**src/rtl/note_pkg.sv**
```systemverilog
// rtl/note_pkg.sv - shared note-RAM constants and loader state encoding
package note_pkg;

    localparam logic [7:0] SYNC_BYTE = 8'hA5;
    localparam int         NOTE_W    = 16;

    typedef enum logic [2:0] {
        ST_IDLE  = 3'd0,
        ST_COUNT = 3'd1,
        ST_HI    = 3'd2,
        ST_LO    = 3'd3,
        ST_CHECK = 3'd4
    } state_t;

endpackage

```
**src/rtl/byte_timeout.sv**
```systemverilog
// rtl/byte_timeout.sv - reloadable inter-byte down-counter with expiry pulse
module byte_timeout #(
    parameter int TIMEOUT = 100000
) (
    input  logic i_clk,
    input  logic i_rst,
    input  logic i_load,
    input  logic i_en,
    output logic o_expired
);

    localparam int CNT_W = $clog2(TIMEOUT + 1);

    logic [CNT_W-1:0] cnt_q, cnt_d;

    always_comb begin
        cnt_d = cnt_q;
        if (i_load) begin
            cnt_d = CNT_W'(TIMEOUT);
        end else if (i_en && (cnt_q != '0)) begin
            cnt_d = cnt_q - 1'b1;
        end
    end

    // Expiry wins over a reload arriving in the same cycle.
    assign o_expired = i_en && (cnt_q == CNT_W'(1));

    always_ff @(posedge i_clk or posedge i_rst) begin
        if (i_rst) begin
            cnt_q <= '0;
        end else begin
            cnt_q <= cnt_d;
        end
    end

endmodule

```
**src/rtl/note_ram_loader.sv**
```systemverilog
// rtl/note_ram_loader.sv - parses framed song images from a byte stream into note RAM
module note_ram_loader
    import note_pkg::*;
#(
    parameter int DEPTH   = 17,
    parameter int ADDR_W  = 5,
    parameter int TIMEOUT = 100000
) (
    input  logic              i_clk,
    input  logic              i_rst,
    input  logic              i_byte_stb,
    input  logic [7:0]        i_byte,
    output logic              o_wr_en,
    output logic [ADDR_W-1:0] o_wr_addr,
    output logic [NOTE_W-1:0] o_wr_data,
    output logic              o_busy,
    output logic              o_done_stb,
    output logic              o_err_stb,
    output logic [ADDR_W:0]   o_song_len
);

    localparam int LEN_W = ADDR_W + 1;

    state_t              state_q, state_d;
    logic [LEN_W-1:0]    n_q, n_d;
    logic [ADDR_W-1:0]   addr_q, addr_d;
    logic [7:0]          ck_q, ck_d;
    logic [7:0]          hi_q, hi_d;
    logic                wr_en_q, wr_en_d;
    logic [ADDR_W-1:0]   wr_addr_q, wr_addr_d;
    logic [NOTE_W-1:0]   wr_data_q, wr_data_d;
    logic                done_q, done_d;
    logic                err_q, err_d;
    logic [LEN_W-1:0]    song_len_q, song_len_d;
    logic                tmo_expired;
    logic                last_word;
    logic                n_bad;

    byte_timeout #(.TIMEOUT(TIMEOUT)) u_timeout (
        .i_clk     (i_clk),
        .i_rst     (i_rst),
        .i_load    (i_byte_stb),
        .i_en      (state_q != ST_IDLE),
        .o_expired (tmo_expired)
    );

    // Address holds on the final word so it never reaches DEPTH.
    assign last_word = ((LEN_W'(addr_q) + 1'b1) == n_q);
    assign n_bad     = (i_byte == 8'd0) || ({24'd0, i_byte} > 32'(DEPTH));

    always_comb begin
        state_d    = state_q;
        n_d        = n_q;
        addr_d     = addr_q;
        ck_d       = ck_q;
        hi_d       = hi_q;
        wr_en_d    = 1'b0;
        wr_addr_d  = wr_addr_q;
        wr_data_d  = wr_data_q;
        done_d     = 1'b0;
        err_d      = 1'b0;
        song_len_d = song_len_q;
        if (tmo_expired) begin
            state_d    = ST_IDLE;
            err_d      = 1'b1;
            song_len_d = '0;
        end else if (i_byte_stb) begin
            case (state_q)
                ST_IDLE: begin
                    if (i_byte == SYNC_BYTE) state_d = ST_COUNT;
                end
                ST_COUNT: begin
                    if (n_bad) begin
                        err_d   = 1'b1;
                        state_d = ST_IDLE;
                    end else begin
                        n_d        = LEN_W'(i_byte);
                        addr_d     = '0;
                        ck_d       = i_byte;
                        song_len_d = '0;
                        state_d    = ST_HI;
                    end
                end
                ST_HI: begin
                    hi_d    = i_byte;
                    ck_d    = ck_q ^ i_byte;
                    state_d = ST_LO;
                end
                ST_LO: begin
                    wr_en_d   = 1'b1;
                    wr_addr_d = addr_q;
                    wr_data_d = {hi_q, i_byte};
                    ck_d      = ck_q ^ i_byte;
                    if (last_word) begin
                        state_d = ST_CHECK;
                    end else begin
                        addr_d  = addr_q + 1'b1;
                        state_d = ST_HI;
                    end
                end
                ST_CHECK: begin
                    if (i_byte == ck_q) begin
                        song_len_d = n_q;
                        done_d     = 1'b1;
                    end else begin
                        song_len_d = '0;
                        err_d      = 1'b1;
                    end
                    state_d = ST_IDLE;
                end
                default: state_d = ST_IDLE;
            endcase
        end
    end

    always_ff @(posedge i_clk or posedge i_rst) begin
        if (i_rst) begin
            state_q    <= ST_IDLE;
            n_q        <= '0;
            addr_q     <= '0;
            ck_q       <= '0;
            hi_q       <= '0;
            wr_en_q    <= 1'b0;
            wr_addr_q  <= '0;
            wr_data_q  <= '0;
            done_q     <= 1'b0;
            err_q      <= 1'b0;
            song_len_q <= '0;
        end else begin
            state_q    <= state_d;
            n_q        <= n_d;
            addr_q     <= addr_d;
            ck_q       <= ck_d;
            hi_q       <= hi_d;
            wr_en_q    <= wr_en_d;
            wr_addr_q  <= wr_addr_d;
            wr_data_q  <= wr_data_d;
            done_q     <= done_d;
            err_q      <= err_d;
            song_len_q <= song_len_d;
        end
    end

    assign o_wr_en    = wr_en_q;
    assign o_wr_addr  = wr_addr_q;
    assign o_wr_data  = wr_data_q;
    assign o_busy     = (state_q != ST_IDLE);
    assign o_done_stb = done_q;
    assign o_err_stb  = err_q;
    assign o_song_len = song_len_q;

endmodule
```
**config.mk**
```make
export PLATFORM = ihp-sg13g2
export DESIGN_NAME = note_ram_loader
export DESIGN_NICKNAME = d
export VERILOG_FILES = /design/src/rtl/note_pkg.sv /design/src/rtl/byte_timeout.sv /design/src/rtl/note_ram_loader.sv
export SDC_FILE = /design/constraint.sdc
export NUM_CORES = 1
export LEC_CHECK = 0
export ABC_AREA = 1
export BUFFER_PORTS_ARGS = -buffer_cell sg13g2_buf_2
export CAP_MARGIN = 20
export CORE_MARGIN = 17
export CORE_UTILIZATION = 44
export DETAILED_ROUTE_END_ITERATION = 7
export GPL_TIMING_DRIVEN = 1
export PLACE_DENSITY = 0.68
export SETUP_SLACK_MARGIN = 0.02
export SLEW_MARGIN = 25
export SYNTH_ARGS = -nofsm -noshare
export SYNTH_HDL_FRONTEND = slang
export SYNTH_SLANG_ARGS = --single-unit
```
**constraint.sdc**
```tcl
create_clock -name i_clk -period 1.85 [get_ports i_clk]
set_input_delay 0.185 -clock i_clk [delete_from_list [all_inputs] [get_ports i_clk]]
set_output_delay 0.185 -clock i_clk [all_outputs]
set_load 0.05 [all_outputs]
```
Yosys cells after proc, flatten, opt, wreduce, memory -nomap -nowiden
Cells that the tools add are included.
Widths: inputs -> output; s select.
- $add $sub $neg: 3
- order comparisons: 1
- eq/ne operators: 12
- muxes and demuxes: 30
- bitwise operators: 3
- reduce and logical (&&, ||, !) cells: 20
- operators by type and width (kind ; number):
    $mux 17 ; 2
    $mux 6 ; 4
    $eq 17x1->1 const B ; 1
    $reduce_bool 17->1 ; 1
    $sub 17x1->17 const B ; 1
    $pmux 8 s2 ; 1
    $mux 3 ; 4
    $pmux 3 s4 ; 1
    $pmux 6 s2 ; 1
    $mux 1 ; 11
    $mux 5 ; 2
    $pmux 5 s2 ; 1
    $reduce_and 3->1 ; 3
    $eq 8x8->1 ; 1
    $eq 8x8->1 const B ; 1
    $gt 8x5->1 const B ; 1
    $logic_not 8->1 ; 1
    $mux 8 ; 1
    $reduce_and 4->1 ; 2
    $reduce_bool 2->1 ; 4
    $xor 8x8->8 ; 1
    $add 5x1->6 const B ; 1
    $eq 3x2->1 const B ; 2
    $eq 6x6->1 ; 1
    other kinds (15) ; 20
- bits in registers: 77
- bits of input ports: 11
- output and inout bits: 31
- logic and storage cells: 81

Longest topological paths before layout
Gate-level depths: netlist of run 1.
- depth after elaboration: 6
- gate-level depth with buffers: 13
- gate-level depth less buffers: 13

Cells and area by module
From an unflattened synthesis of run 1, not the netlist that was laid out.
- cells, all modules: 455
- area total of the unflattened synthesis: 7087.0 µm²
- by module, submodules not included (module ; instances ; cells an instance ; area each (µm²) ; sequential area each (µm²)):
    note_ram_loader ; 1 ; 312 ; 5138.4 ; 2939.3
    byte_timeout ; 1 ; 143 ; 1948.7 ; 832.8

Least setup slack after synthesis of run 1
OpenSTA, ideal clock, no wires.
- path kind: register to register
- from: reg u_timeout.cnt_q[0]
- to: reg u_timeout.cnt_q[0]
- setup time: 0.118 ns
- data arrival time: 1.201 ns
- required time: 1.732 ns
- path slack: 0.531 ns
- cell stages (with the launch flop): 9
- path buffers: 1
- period minus slack after synthesis: 1.319 ns
- path through: dfrbpq_1 nor3_2 nand3_1 nor3_2 nand4_1 nand2_2 buf_8 nand3_1 nand2_1
- word-level cells in the longest chain between the ends: 3
- elaborated cells on any way between the ends: 6
- classes of those cells: add/sub (1); mux (2); reduce/logical (3)
- ends and longest elaborated chain (element ; line ; RTL):
    start: declaration ; byte_timeout.sv:14 ; logic [CNT_W-1:0] cnt_q, cnt_d;
    start signal: assignment ; byte_timeout.sv:32 ; cnt_q <= cnt_d;
    $sub 17x1->17 or $reduce_bool 17->1 (tied branches) ; byte_timeout.sv:21, byte_timeout.sv:20 ;
    $mux 17 or $logic_and 1x1->1 (tied branches) ; byte_timeout.sv:20 ; end else if (i_en && (cnt_q != '0)) begin
    $mux 17 or $reduce_bool 2->1 (tied branches) ; -- ;
Parallel ways exist; a longest one is shown, timed or not. The select of a mux whose other input is x is not followed.
A chain may end at the register's enable or synchronous reset.

Final worst setup path of run 1
- from: reg state_q[0]
- to: reg song_len_q[0] (netlist: o_song_len[0])
- word-level cells in the longest chain between the ends: 4
- elaborated cells on any way between the ends: 11
- classes of those cells: eq/ne (3); mux (3); reduce/logical (5)
- ends and longest elaborated chain (element ; line ; RTL):
    start: declaration ; note_ram_loader.sv:24 ; state_t state_q, state_d;
    start signal: assignment ; note_ram_loader.sv:130 ; state_q <= state_d;
    $eq 3x3->1 (tied with other cells) ; note_ram_loader.sv:68 ; case (state_q)
    $pmux 6 s2 or $logic_and 1x1->1 (tied branches) ; note_ram_loader.sv:68, byte_timeout.sv:26 ;
    $mux 6 (tied with other cells) ; note_ram_loader.sv:67 ; end else if (i_byte_stb) begin
    $mux 6 or $reduce_and 3->1 (tied branches) ; -- ;
    end signal: assignment ; note_ram_loader.sv:140 ; song_len_q <= song_len_d;
    end: declaration ; note_ram_loader.sv:34 ; logic [LEN_W-1:0] song_len_q, song_len_d;
Parallel ways exist; a longest one is shown, timed or not. The select of a mux whose other input is x is not followed.

==> results of run 1 <==
==> worst paths after layout <==
| path | from | to | slack (ns) | cells past startpoint |
|---|---|---|---|---|
| setup reg to reg | state_q[0]$_DFFE_PP0P_ | o_song_len[0]$_DFFE_PP0P_ | 0.33 | 9 |
| setup / recovery | state_q[0]$_DFFE_PP0P_ | o_song_len[0]$_DFFE_PP0P_ | 0.33 | 9 |
| max in group asynchronous | i_rst | o_song_len[1]$_DFFE_PP0P_ | 1.15 | 4 |
| min in group asynchronous | i_rst | u_timeout.cnt_q[12]$_DFFE_PP0P_ | 0.19 | 2 |
| hold reg to reg | o_song_len[3]$_DFFE_PP0P_ | o_song_len[3]$_DFFE_PP0P_ | 0.29 | 2 |
| hold / removal | i_byte[7] | o_wr_data[7]$_DFFE_PP0P_ | 0.10 | 3 |
==> synthesized netlist by cell type, types with 6 or more instances <==
| library cell | n |
|---|---|
| nor3_1 | 7 |
| mux2_1 | 10 |
| buf_1 | 6 |
| nand3_1 | 43 |
| nor2b_1 | 6 |
| xnor2_1 | 9 |
| a21oi_1 | 30 |
| nor2_1 | 48 |
| o21ai_1 | 31 |
| xor2_1 | 10 |
| dfrbpq_1 | 77 |
| inv_1 | 36 |
| nand2_1 | 105 |
==> stage by stage <==
stage	worst slack [ns]	hold WS [ns]
floorplan	0.119	0.268
global placement	0.352	0.281
detailed placement	0.352	0.285
CTS	0.349	0.0855
global route	0.180	0.0756
finish	0.332	0.102
==> final cells by class <==
cell class	count	share of cell area [%]
multi-input cells	317	36.0
clock buffers	17	4.97
flip-flops and latches	77	47.8
repair buffers	82	8.52
clock inverters	3	0.207
inverters	36	2.49
==> flip-flops by register name, indices dropped and copies added, names as in the netlist <==
register and cells:
o_wr_addr 5, o_err_stb 1, n_q 6, o_song_len 6
hi_q 8, addr_q 5, o_wr_en 1, state_q 3
ck_q 8, o_wr_data 16, o_done_stb 1, u_timeout.cnt_q 17
==> routing by layer <==
metal | GRT usage (%) | up-vias | part of all wire [%]
Metal2 | 15.6 | 1377 | 51
Metal4 | 0 | 3 | 2.4
Metal3 | 10.8 | 51 | 47
Metal5 | 0 | - | 0.13
Metal1 | - | 1687 | -
==> power groups by stage <==
stage	logic, mW	registers (mW)	clock network [mW]
after floorplan	0.712	3.07	0
after global placement	1.05	2.99	0
after detailed placement	1.05	3.01	0
after CTS	1.07	2.98	1.12
after global routing	1.19	3.01	1.19
final	1.06	2.98	1.09
==> logic make-up (layout without fill, tap and decap cells) <==
family                 Yosys count  in the layout
XOR/XNOR                        19             19
flip-flops                      77             77
AO/OA/AOI/OAI                   61             61
buffers and inverters           48            138
AND/OR/NAND/NOR                227            227
multiplexers                    10             10
==> cell usage in the layout (no fill, tap or decap), types with 3 or more instances in the layout <==
cell type and count:
inv_1 39, nand2b_1 3, mux2_1 10, nand3_1 43, o21ai_1 31, nor3_1 7
nor2_1 48, buf_1 40, nand3b_1 3, a21oi_1 30, buf_2 42, dfrbpq_1 77
nand2_1 105, nand2_2 3, xnor2_1 9, xor2_1 10, nor4_1 3, nor2b_1 6
buf_8 16
==> worst min-delay path, delay by kind of cell <==
family,cells,cell delay (ns)
buf+inv,2,0.15
compound gates,1,0.06
==> results.ini, run 1 <==
[yosys]
synth.ff_latch_count = 77
synth_top_area_cell = dfrbpq_1
synth_top_area_share_pct = 54.5
synth-xor-area-share_pct = 3.98
synth_comb_area_leader = simple AND/OR/NAND/NOR gates
synthMuxAreaShare_pct = 2.62
syn_inst = 442
synth-compound-area-share_pct = 7.99
synth_nets = 453
yosysWarnings = 1
syn_avg_cell_area_um2 = 15.7
syn_area_um2 = 6930
ys.flop_type = dfrbpq_1
seq_area_frac_synth_pct = 54.5
yosys.area_share.simple_pct = 26.3
synth.distinct_cells = 23
ys_top_cells_by_area = dfrbpq_1, nand2_1, nand3_1

[die]
num_rows = 32
io_pins = 42
fp.dieW_um = 159
core_um2 = 15100
dieHeight_um = 159
die-area_um2 = 25400
tapCellCount = 0
initial_core_util_pct = 45.9

[power_and_ir_drop]
p_leak_nw = 486
pwr_density_cell_nw_per_um2 = 650
power.share.switching_pct = 24.9
power.switching_mw = 1.28
combPwrFrac_pct = 20.7
power_frac_clock_pct = 21.2
power.internal_mw = 3.85
vdd_drop_max_mv = 7.91
seqPwrFrac_pct = 58.1
total_power_mw = 5.12

[route]
drt_iter0_markers = 185
first_pass_iters = 5
vias_per_cell = 5.86
antenna_left = 0
dr_wl_metal4_um = 274
metal3_length_um = 5410
vias = 3118
drt-total-wl_um = 11600
routedLengthmetal2_um = 5930
routedWlPerCell_um = 21.9
drc = 0

[critical_path]
crit_fanout = 8
start_kind = register
crit_required_ns = 2.05
crit_type = reg -> reg
max_stage_delay_ns = 0.28
critPathCaptureType = register
critPathSlowestCell = o21ai_1
path_cells = nor3_1 > nor2_1 > nand3_1 > buf_1 > nand2_1 > o21ai_1 > buf_1 > nand2_1 > o21ai_1
path_delay_family = simple AND/OR/NAND/NOR gates
critPathBufInv = 2
arrival_ns = 1.72

[placement]
place.gp.congestion = 0.489
port_buffers = 41
dp_cells = 512
hpwl_um = 9060
placed_area_um2 = 7480

[final_layout]
design_area_um2 = 7880
drive_gt1_share_pct = 12.4
diodes = 0
syn2layout_area_growth_pct = 13.8
fin_util_pct = 52.2
fillCellCount = 880
fin_nets = 542
final-instance-count-excl-fill = 532
multi_input_area_um2 = 2840
ff_latch_area_um2 = 3770

[timing]
fin_crit_sh_pct = 82.0
maxSlewViolCount = 0
fin_skew_ns = 0.00593
max_freq_mhz = 659
relSlewSlack_pct = 87.3
hold_violations = 0
min_period_ns = 1.52
fin_setup_tns_ns = 0
grt_setup_unrepaired = false
worstMarginPinSlew_ns = 0.319
drv_fanout = 1
finalSetupViolations = 0

[clocking]
cts_buffer_depth = 2
cts_sinks = 77
insertion_delay_ns = 0.33
tritoncts = built
path_clk_slew_ns = 0.03
cts_setup_buffers = 0
postCtsHoldBufs = 0
cts.htree.levels = 4
ctsResizeCount = 0
numCtsBuffers = 17
cts-root-buf = buf_4

[run_status]
status = finished with violations
violations = max-fanout violations

[run]
drv_cap = 0

[global_routing]
antenna_found_initial = 0
grt_pass1_vias = 3211
grt_pass1_wl_um = 19400
grt_usage_pct = 6.47
grt_max_degree = 17
grt.overflow.total = 0

[min_path]
min_path_type = in -> reg

(Power assumes the default switching activity.)
==> run 2, diff against run 1 <==
--- a/config.mk
+++ b/config.mk
@@ -5,7 +5,7 @@
 export SDC_FILE = /design/constraint.sdc
 export NUM_CORES = 1
 export LEC_CHECK = 0
-export ABC_AREA = 1
+export ABC_AREA = 0
 export BUFFER_PORTS_ARGS = -buffer_cell sg13g2_buf_2
 export CAP_MARGIN = 20
 export CORE_MARGIN = 17
==> constraint.sdc (replaced) <==
create_clock -name i_clk -period 1.3 [get_ports i_clk]
set_input_delay 0.13 -clock i_clk [delete_from_list [all_inputs] [get_ports i_clk]]
set_output_delay 0.13 -clock i_clk [all_outputs]
set_load 0.05 [all_outputs]
==> run 2 against run 1 <==
The run ends with max-fanout violations, negative setup slack unresolved; sequential power up 55%; cell count down 6.2%; non-clock buffer count up 51; worst hold slack worse by 0.070 ns; synthesized cell count down 21%; wire length up 6.6%; critical path depth down 1; total power up 73%; via count down 4.1%; global-route usage up 0.26 points; count of clock-buffer cells in the layout up 12; setup slack worse by 0.36 ns; critical path type unchanged; highest routed layer is now Metal4.
==> results.ini, run 2 <==
[run_status]
status = finished with violations  ; unchanged
violations = max-fanout violations, negative setup slack  ; was max-fanout violations

[power_and_ir_drop]
seqPwrFrac_pct = 52.0  ; was 58.1%
power.switching_mw = 2.47  ; was 1.28 mW
power_frac_clock_pct = 19.0  ; was 21.2%
pwr_density_cell_nw_per_um2 = 1030  ; was 650 nW/um2
power.internal_mw = 6.40  ; was 3.85 mW
vdd_drop_max_mv = 15.3  ; was 7.91 mV
p_leak_nw = 461  ; was 486 nW
combPwrFrac_pct = 29.0  ; was 20.7%
total_power_mw = 8.87  ; was 5.12 mW
power.share.switching_pct = 27.8  ; was 24.9%

[global_routing]
grt_pass1_wl_um = 19900  ; was 19400 um
antenna_found_initial = 0  ; unchanged
grt_pass1_vias = 3142  ; was 3211
grt_usage_pct = 6.74  ; was 6.47%
grt.overflow.total = 0  ; unchanged
grt_max_degree = 17  ; unchanged

[route]
vias_per_cell = 5.99  ; was 5.86
first_pass_iters = 4  ; was 5
drc = 0  ; unchanged
dr_wl_metal4_um = 381  ; was 274 um
routedWlPerCell_um = 24.8  ; was 21.9 um
antenna_left = 0  ; unchanged
drt_iter0_markers = 158  ; was 185
vias = 2991  ; was 3118
routedLengthmetal2_um = 6730  ; was 5930 um
drt-total-wl_um = 12400  ; was 11600 um
metal3_length_um = 5280  ; was 5410 um

[critical_path]
path_cells = nor4_2 > nand3_1 > buf_2 > or4_2 > nand2b_2 > inv_4 > buf_8 > mux2_1  ; was nor3_1 > nor2_1 > nand3_1 > buf_1 > nand2_1 > o21ai_1 > buf_1 > nand2_1 > o21ai_1
crit_type = reg -> reg  ; unchanged
crit_required_ns = 1.52  ; was 2.05 ns
critPathSlowestCell = or4_2  ; was o21ai_1
critPathCaptureType = register  ; unchanged
max_stage_delay_ns = 0.24  ; was 0.28 ns
start_kind = register  ; unchanged
crit_fanout = 7  ; was 8
arrival_ns = 1.54  ; was 1.72 ns

[timing]
setup_slack_ns = -0.0257  ; was 0.332 ns
maxSlewViolCount = 0  ; unchanged
fin_crit_sh_pct = 102  ; was 82.0%
relSlewSlack_pct = 88.4  ; was 87.3%
finalSetupViolations = 27  ; was 0
grt_setup_unrepaired = true  ; was false
hold_slack_ns = 0.0319  ; was 0.102 ns
fin_skew_ns = 0.0108  ; was 0.00593 ns
worstMarginPinSlew_ns = 0.290  ; was 0.319 ns
drv_fanout = 1  ; unchanged
hold_violations = 0  ; unchanged
min_period_ns = 1.33  ; was 1.52 ns
max_freq_mhz = 754  ; was 659 MHz

[yosys]
syn_inst = 348  ; was 442
syn_area_um2 = 6880  ; was 6930 um2
synth_top_area_cell = dfrbpq_1  ; unchanged
ys.flop_type = dfrbpq_1  ; unchanged
synth.distinct_cells = 37  ; was 23
seq_area_frac_synth_pct = 54.8  ; was 54.5%
syn_avg_cell_area_um2 = 19.8  ; was 15.7 um2
yosysWarnings = 1  ; unchanged
synth_top_area_share_pct = 54.8  ; was 54.5%
ys_top_cells_by_count = dfrbpq_1, mux2_1, o21ai_1  ; was nand2_1, dfrbpq_1, nor2_1
synth_nets = 359  ; was 453
synth.most_common_cell = dfrbpq_1  ; was nand2_1
synth.ff_latch_count = 77  ; unchanged
ys_top_cells_by_area = dfrbpq_1, mux2_1, o21ai_1  ; was dfrbpq_1, nand2_1, nand3_1

[final_layout]
syn2layout_area_growth_pct = 24.9  ; was 13.8%
top_register = u_timeout.cnt_q  ; unchanged
design_area_um2 = 8590  ; was 7880 um2
largest_register_ffs = 17  ; unchanged
diodes = 0  ; unchanged
drive_gt1_share_pct = 28.1  ; was 12.4%
fin_nets = 497  ; was 542
final_cell_mix = dfrbpq_1, buf_1, buf_2  ; was nand2_1, dfrbpq_1, nor2_1
fin_util_pct = 57.2  ; was 52.2%

[clocking]
numCtsBuffers = 17  ; unchanged
insertion_delay_ns = 0.34  ; was 0.33 ns
cts_sinks = 77  ; unchanged
path_clk_slew_ns = 0.03  ; about the same
cts_buffer_depth = 2  ; unchanged
cts.htree.levels = 4  ; unchanged
cts-root-buf = buf_4  ; unchanged
tritoncts = built  ; unchanged

[placement]
port_buffers = 41  ; unchanged
place.gp.congestion = 0.474  ; was 0.489
placed_area_um2 = 7610  ; was 7480 um2
hpwl_um = 8970  ; was 9060 um

[die]
tapCellCount = 0  ; unchanged
dieHeight_um = 159  ; about the same
fp.dieW_um = 159  ; about the same
die-area_um2 = 25300  ; was 25400 um2
io_pins = 42  ; unchanged
core_um2 = 15000  ; was 15100 um2
initial_core_util_pct = 45.8  ; was 45.9%
num_rows = 32  ; unchanged

[run]
drv_cap = 0  ; unchanged

[min_path]
min_path_type = in -> reg  ; unchanged

==> run 2: changes by cell type after synthesis, moves of 7 or more <==
cell | before | now
inv_1 | 36 | 13
and2_1 | 0 | 9
nor4_1 | 3 | 15
mux2_1 | 10 | 27
nor2_1 | 48 | 16
nand2_1 | 105 | 22
nand3b_1 | 3 | 13
a21oi_1 | 30 | 13
nand3_1 | 43 | 22
nor4_2 | 0 | 7
==> run 2: what timing repair did <==
action                     4_1_cts  5_1_grt
gates resized for setup         14       45
setup buffers                   11       11
hold buffers                     1        0
setup endpoints to repair       49       70
hold endpoints to repair         2        0
pin swaps                        6       33
==> run 2: through the flow <==
stage | TNS [ns] | cells | setup WS [ns]
after floorplan | -0.359 | 348 | -0.0410
after global placement | -0.109 | 447 | -0.0395
after detailed placement | -1.04 | 447 | -0.0541
after CTS | -0.416 | 490 | -0.0386
after global routing | -5.14 | 499 | -0.125
final | -0.386 | 499 | -0.0257
==> run 2: routing by layer <==
layer	GRT usage (%)	vias to the layer above	share of wire [%]
Metal4	0.0711	0	3.1
Metal2	17.1	1342	54
Metal5	0	-	0
Metal1	-	1588	-
Metal3	10.5	61	43
==> run 2: power groups by stage <==
stage          Clock, mW  Sequential, mW  Combinational, mW
3_5_place_dp           0            4.63               2.34
2_1_floorplan          0            5.08               1.22
5_1_grt             1.82            4.68               2.79
4_1_cts             1.72            4.60               2.40
6_report            1.68            4.61               2.57
3_3_place_gp           0            4.60               2.30
==> run 2: cell families (layout without fill, tap and decap cells) <==
| kind of cell | after synthesis | after routing | synth area share (%) |
|---|---|---|---|
| multiplexers | 28 | 28 | 7.41 |
| AND/OR/NAND/NOR | 145 | 145 | 21.7 |
| XOR/XNOR | 22 | 22 | 4.64 |
| flip-flops | 77 | 77 | 54.8 |
| AO/OA/AOI/OAI | 48 | 48 | 6.75 |
| buffers and inverters | 28 | 179 | 4.69 |
==> run 2: cell type report <==
cell class	instances	area, um2
Clock buffer	29	479
Clock inverter	3	16.3
Fill cell	784	6440
Inverter	14	90.7
Multi-Input combinational cell	243	2930
Sequential cell	77	3780
Timing Repair Buffer	133	1290
==> run 2: final timing paths <==
kind,startpoint,end,slack (ns),cells after the start
setup / recovery,u_timeout.cnt_q[14]$_DFFE_PP0P_,o_wr_data[11]$_DFFE_PP0P_,-0.03,8
hold / removal,i_byte[6],ck_q[6]$_DFFE_PP0P_,0.03,3
setup reg to reg,u_timeout.cnt_q[14]$_DFFE_PP0P_,o_wr_data[11]$_DFFE_PP0P_,-0.03,8
hold reg to reg,o_wr_addr[2]$_DFFE_PP0P_,o_wr_addr[2]$_DFFE_PP0P_,0.28,2
max in group asynchronous,i_rst,o_wr_addr[2]$_DFFE_PP0P_,0.81,4
min in group asynchronous,i_rst,u_timeout.cnt_q[2]$_DFFE_PP0P_,0.05,2
==> run 2: worst max-delay path, delay by kind of cell (launching register included) <==
family,cells,cell delay (ns)
buffers and inverters,3,0.26
flip-flops,1,0.19
AND/OR/NAND/NOR,4,0.63
multiplexers,1,0.13
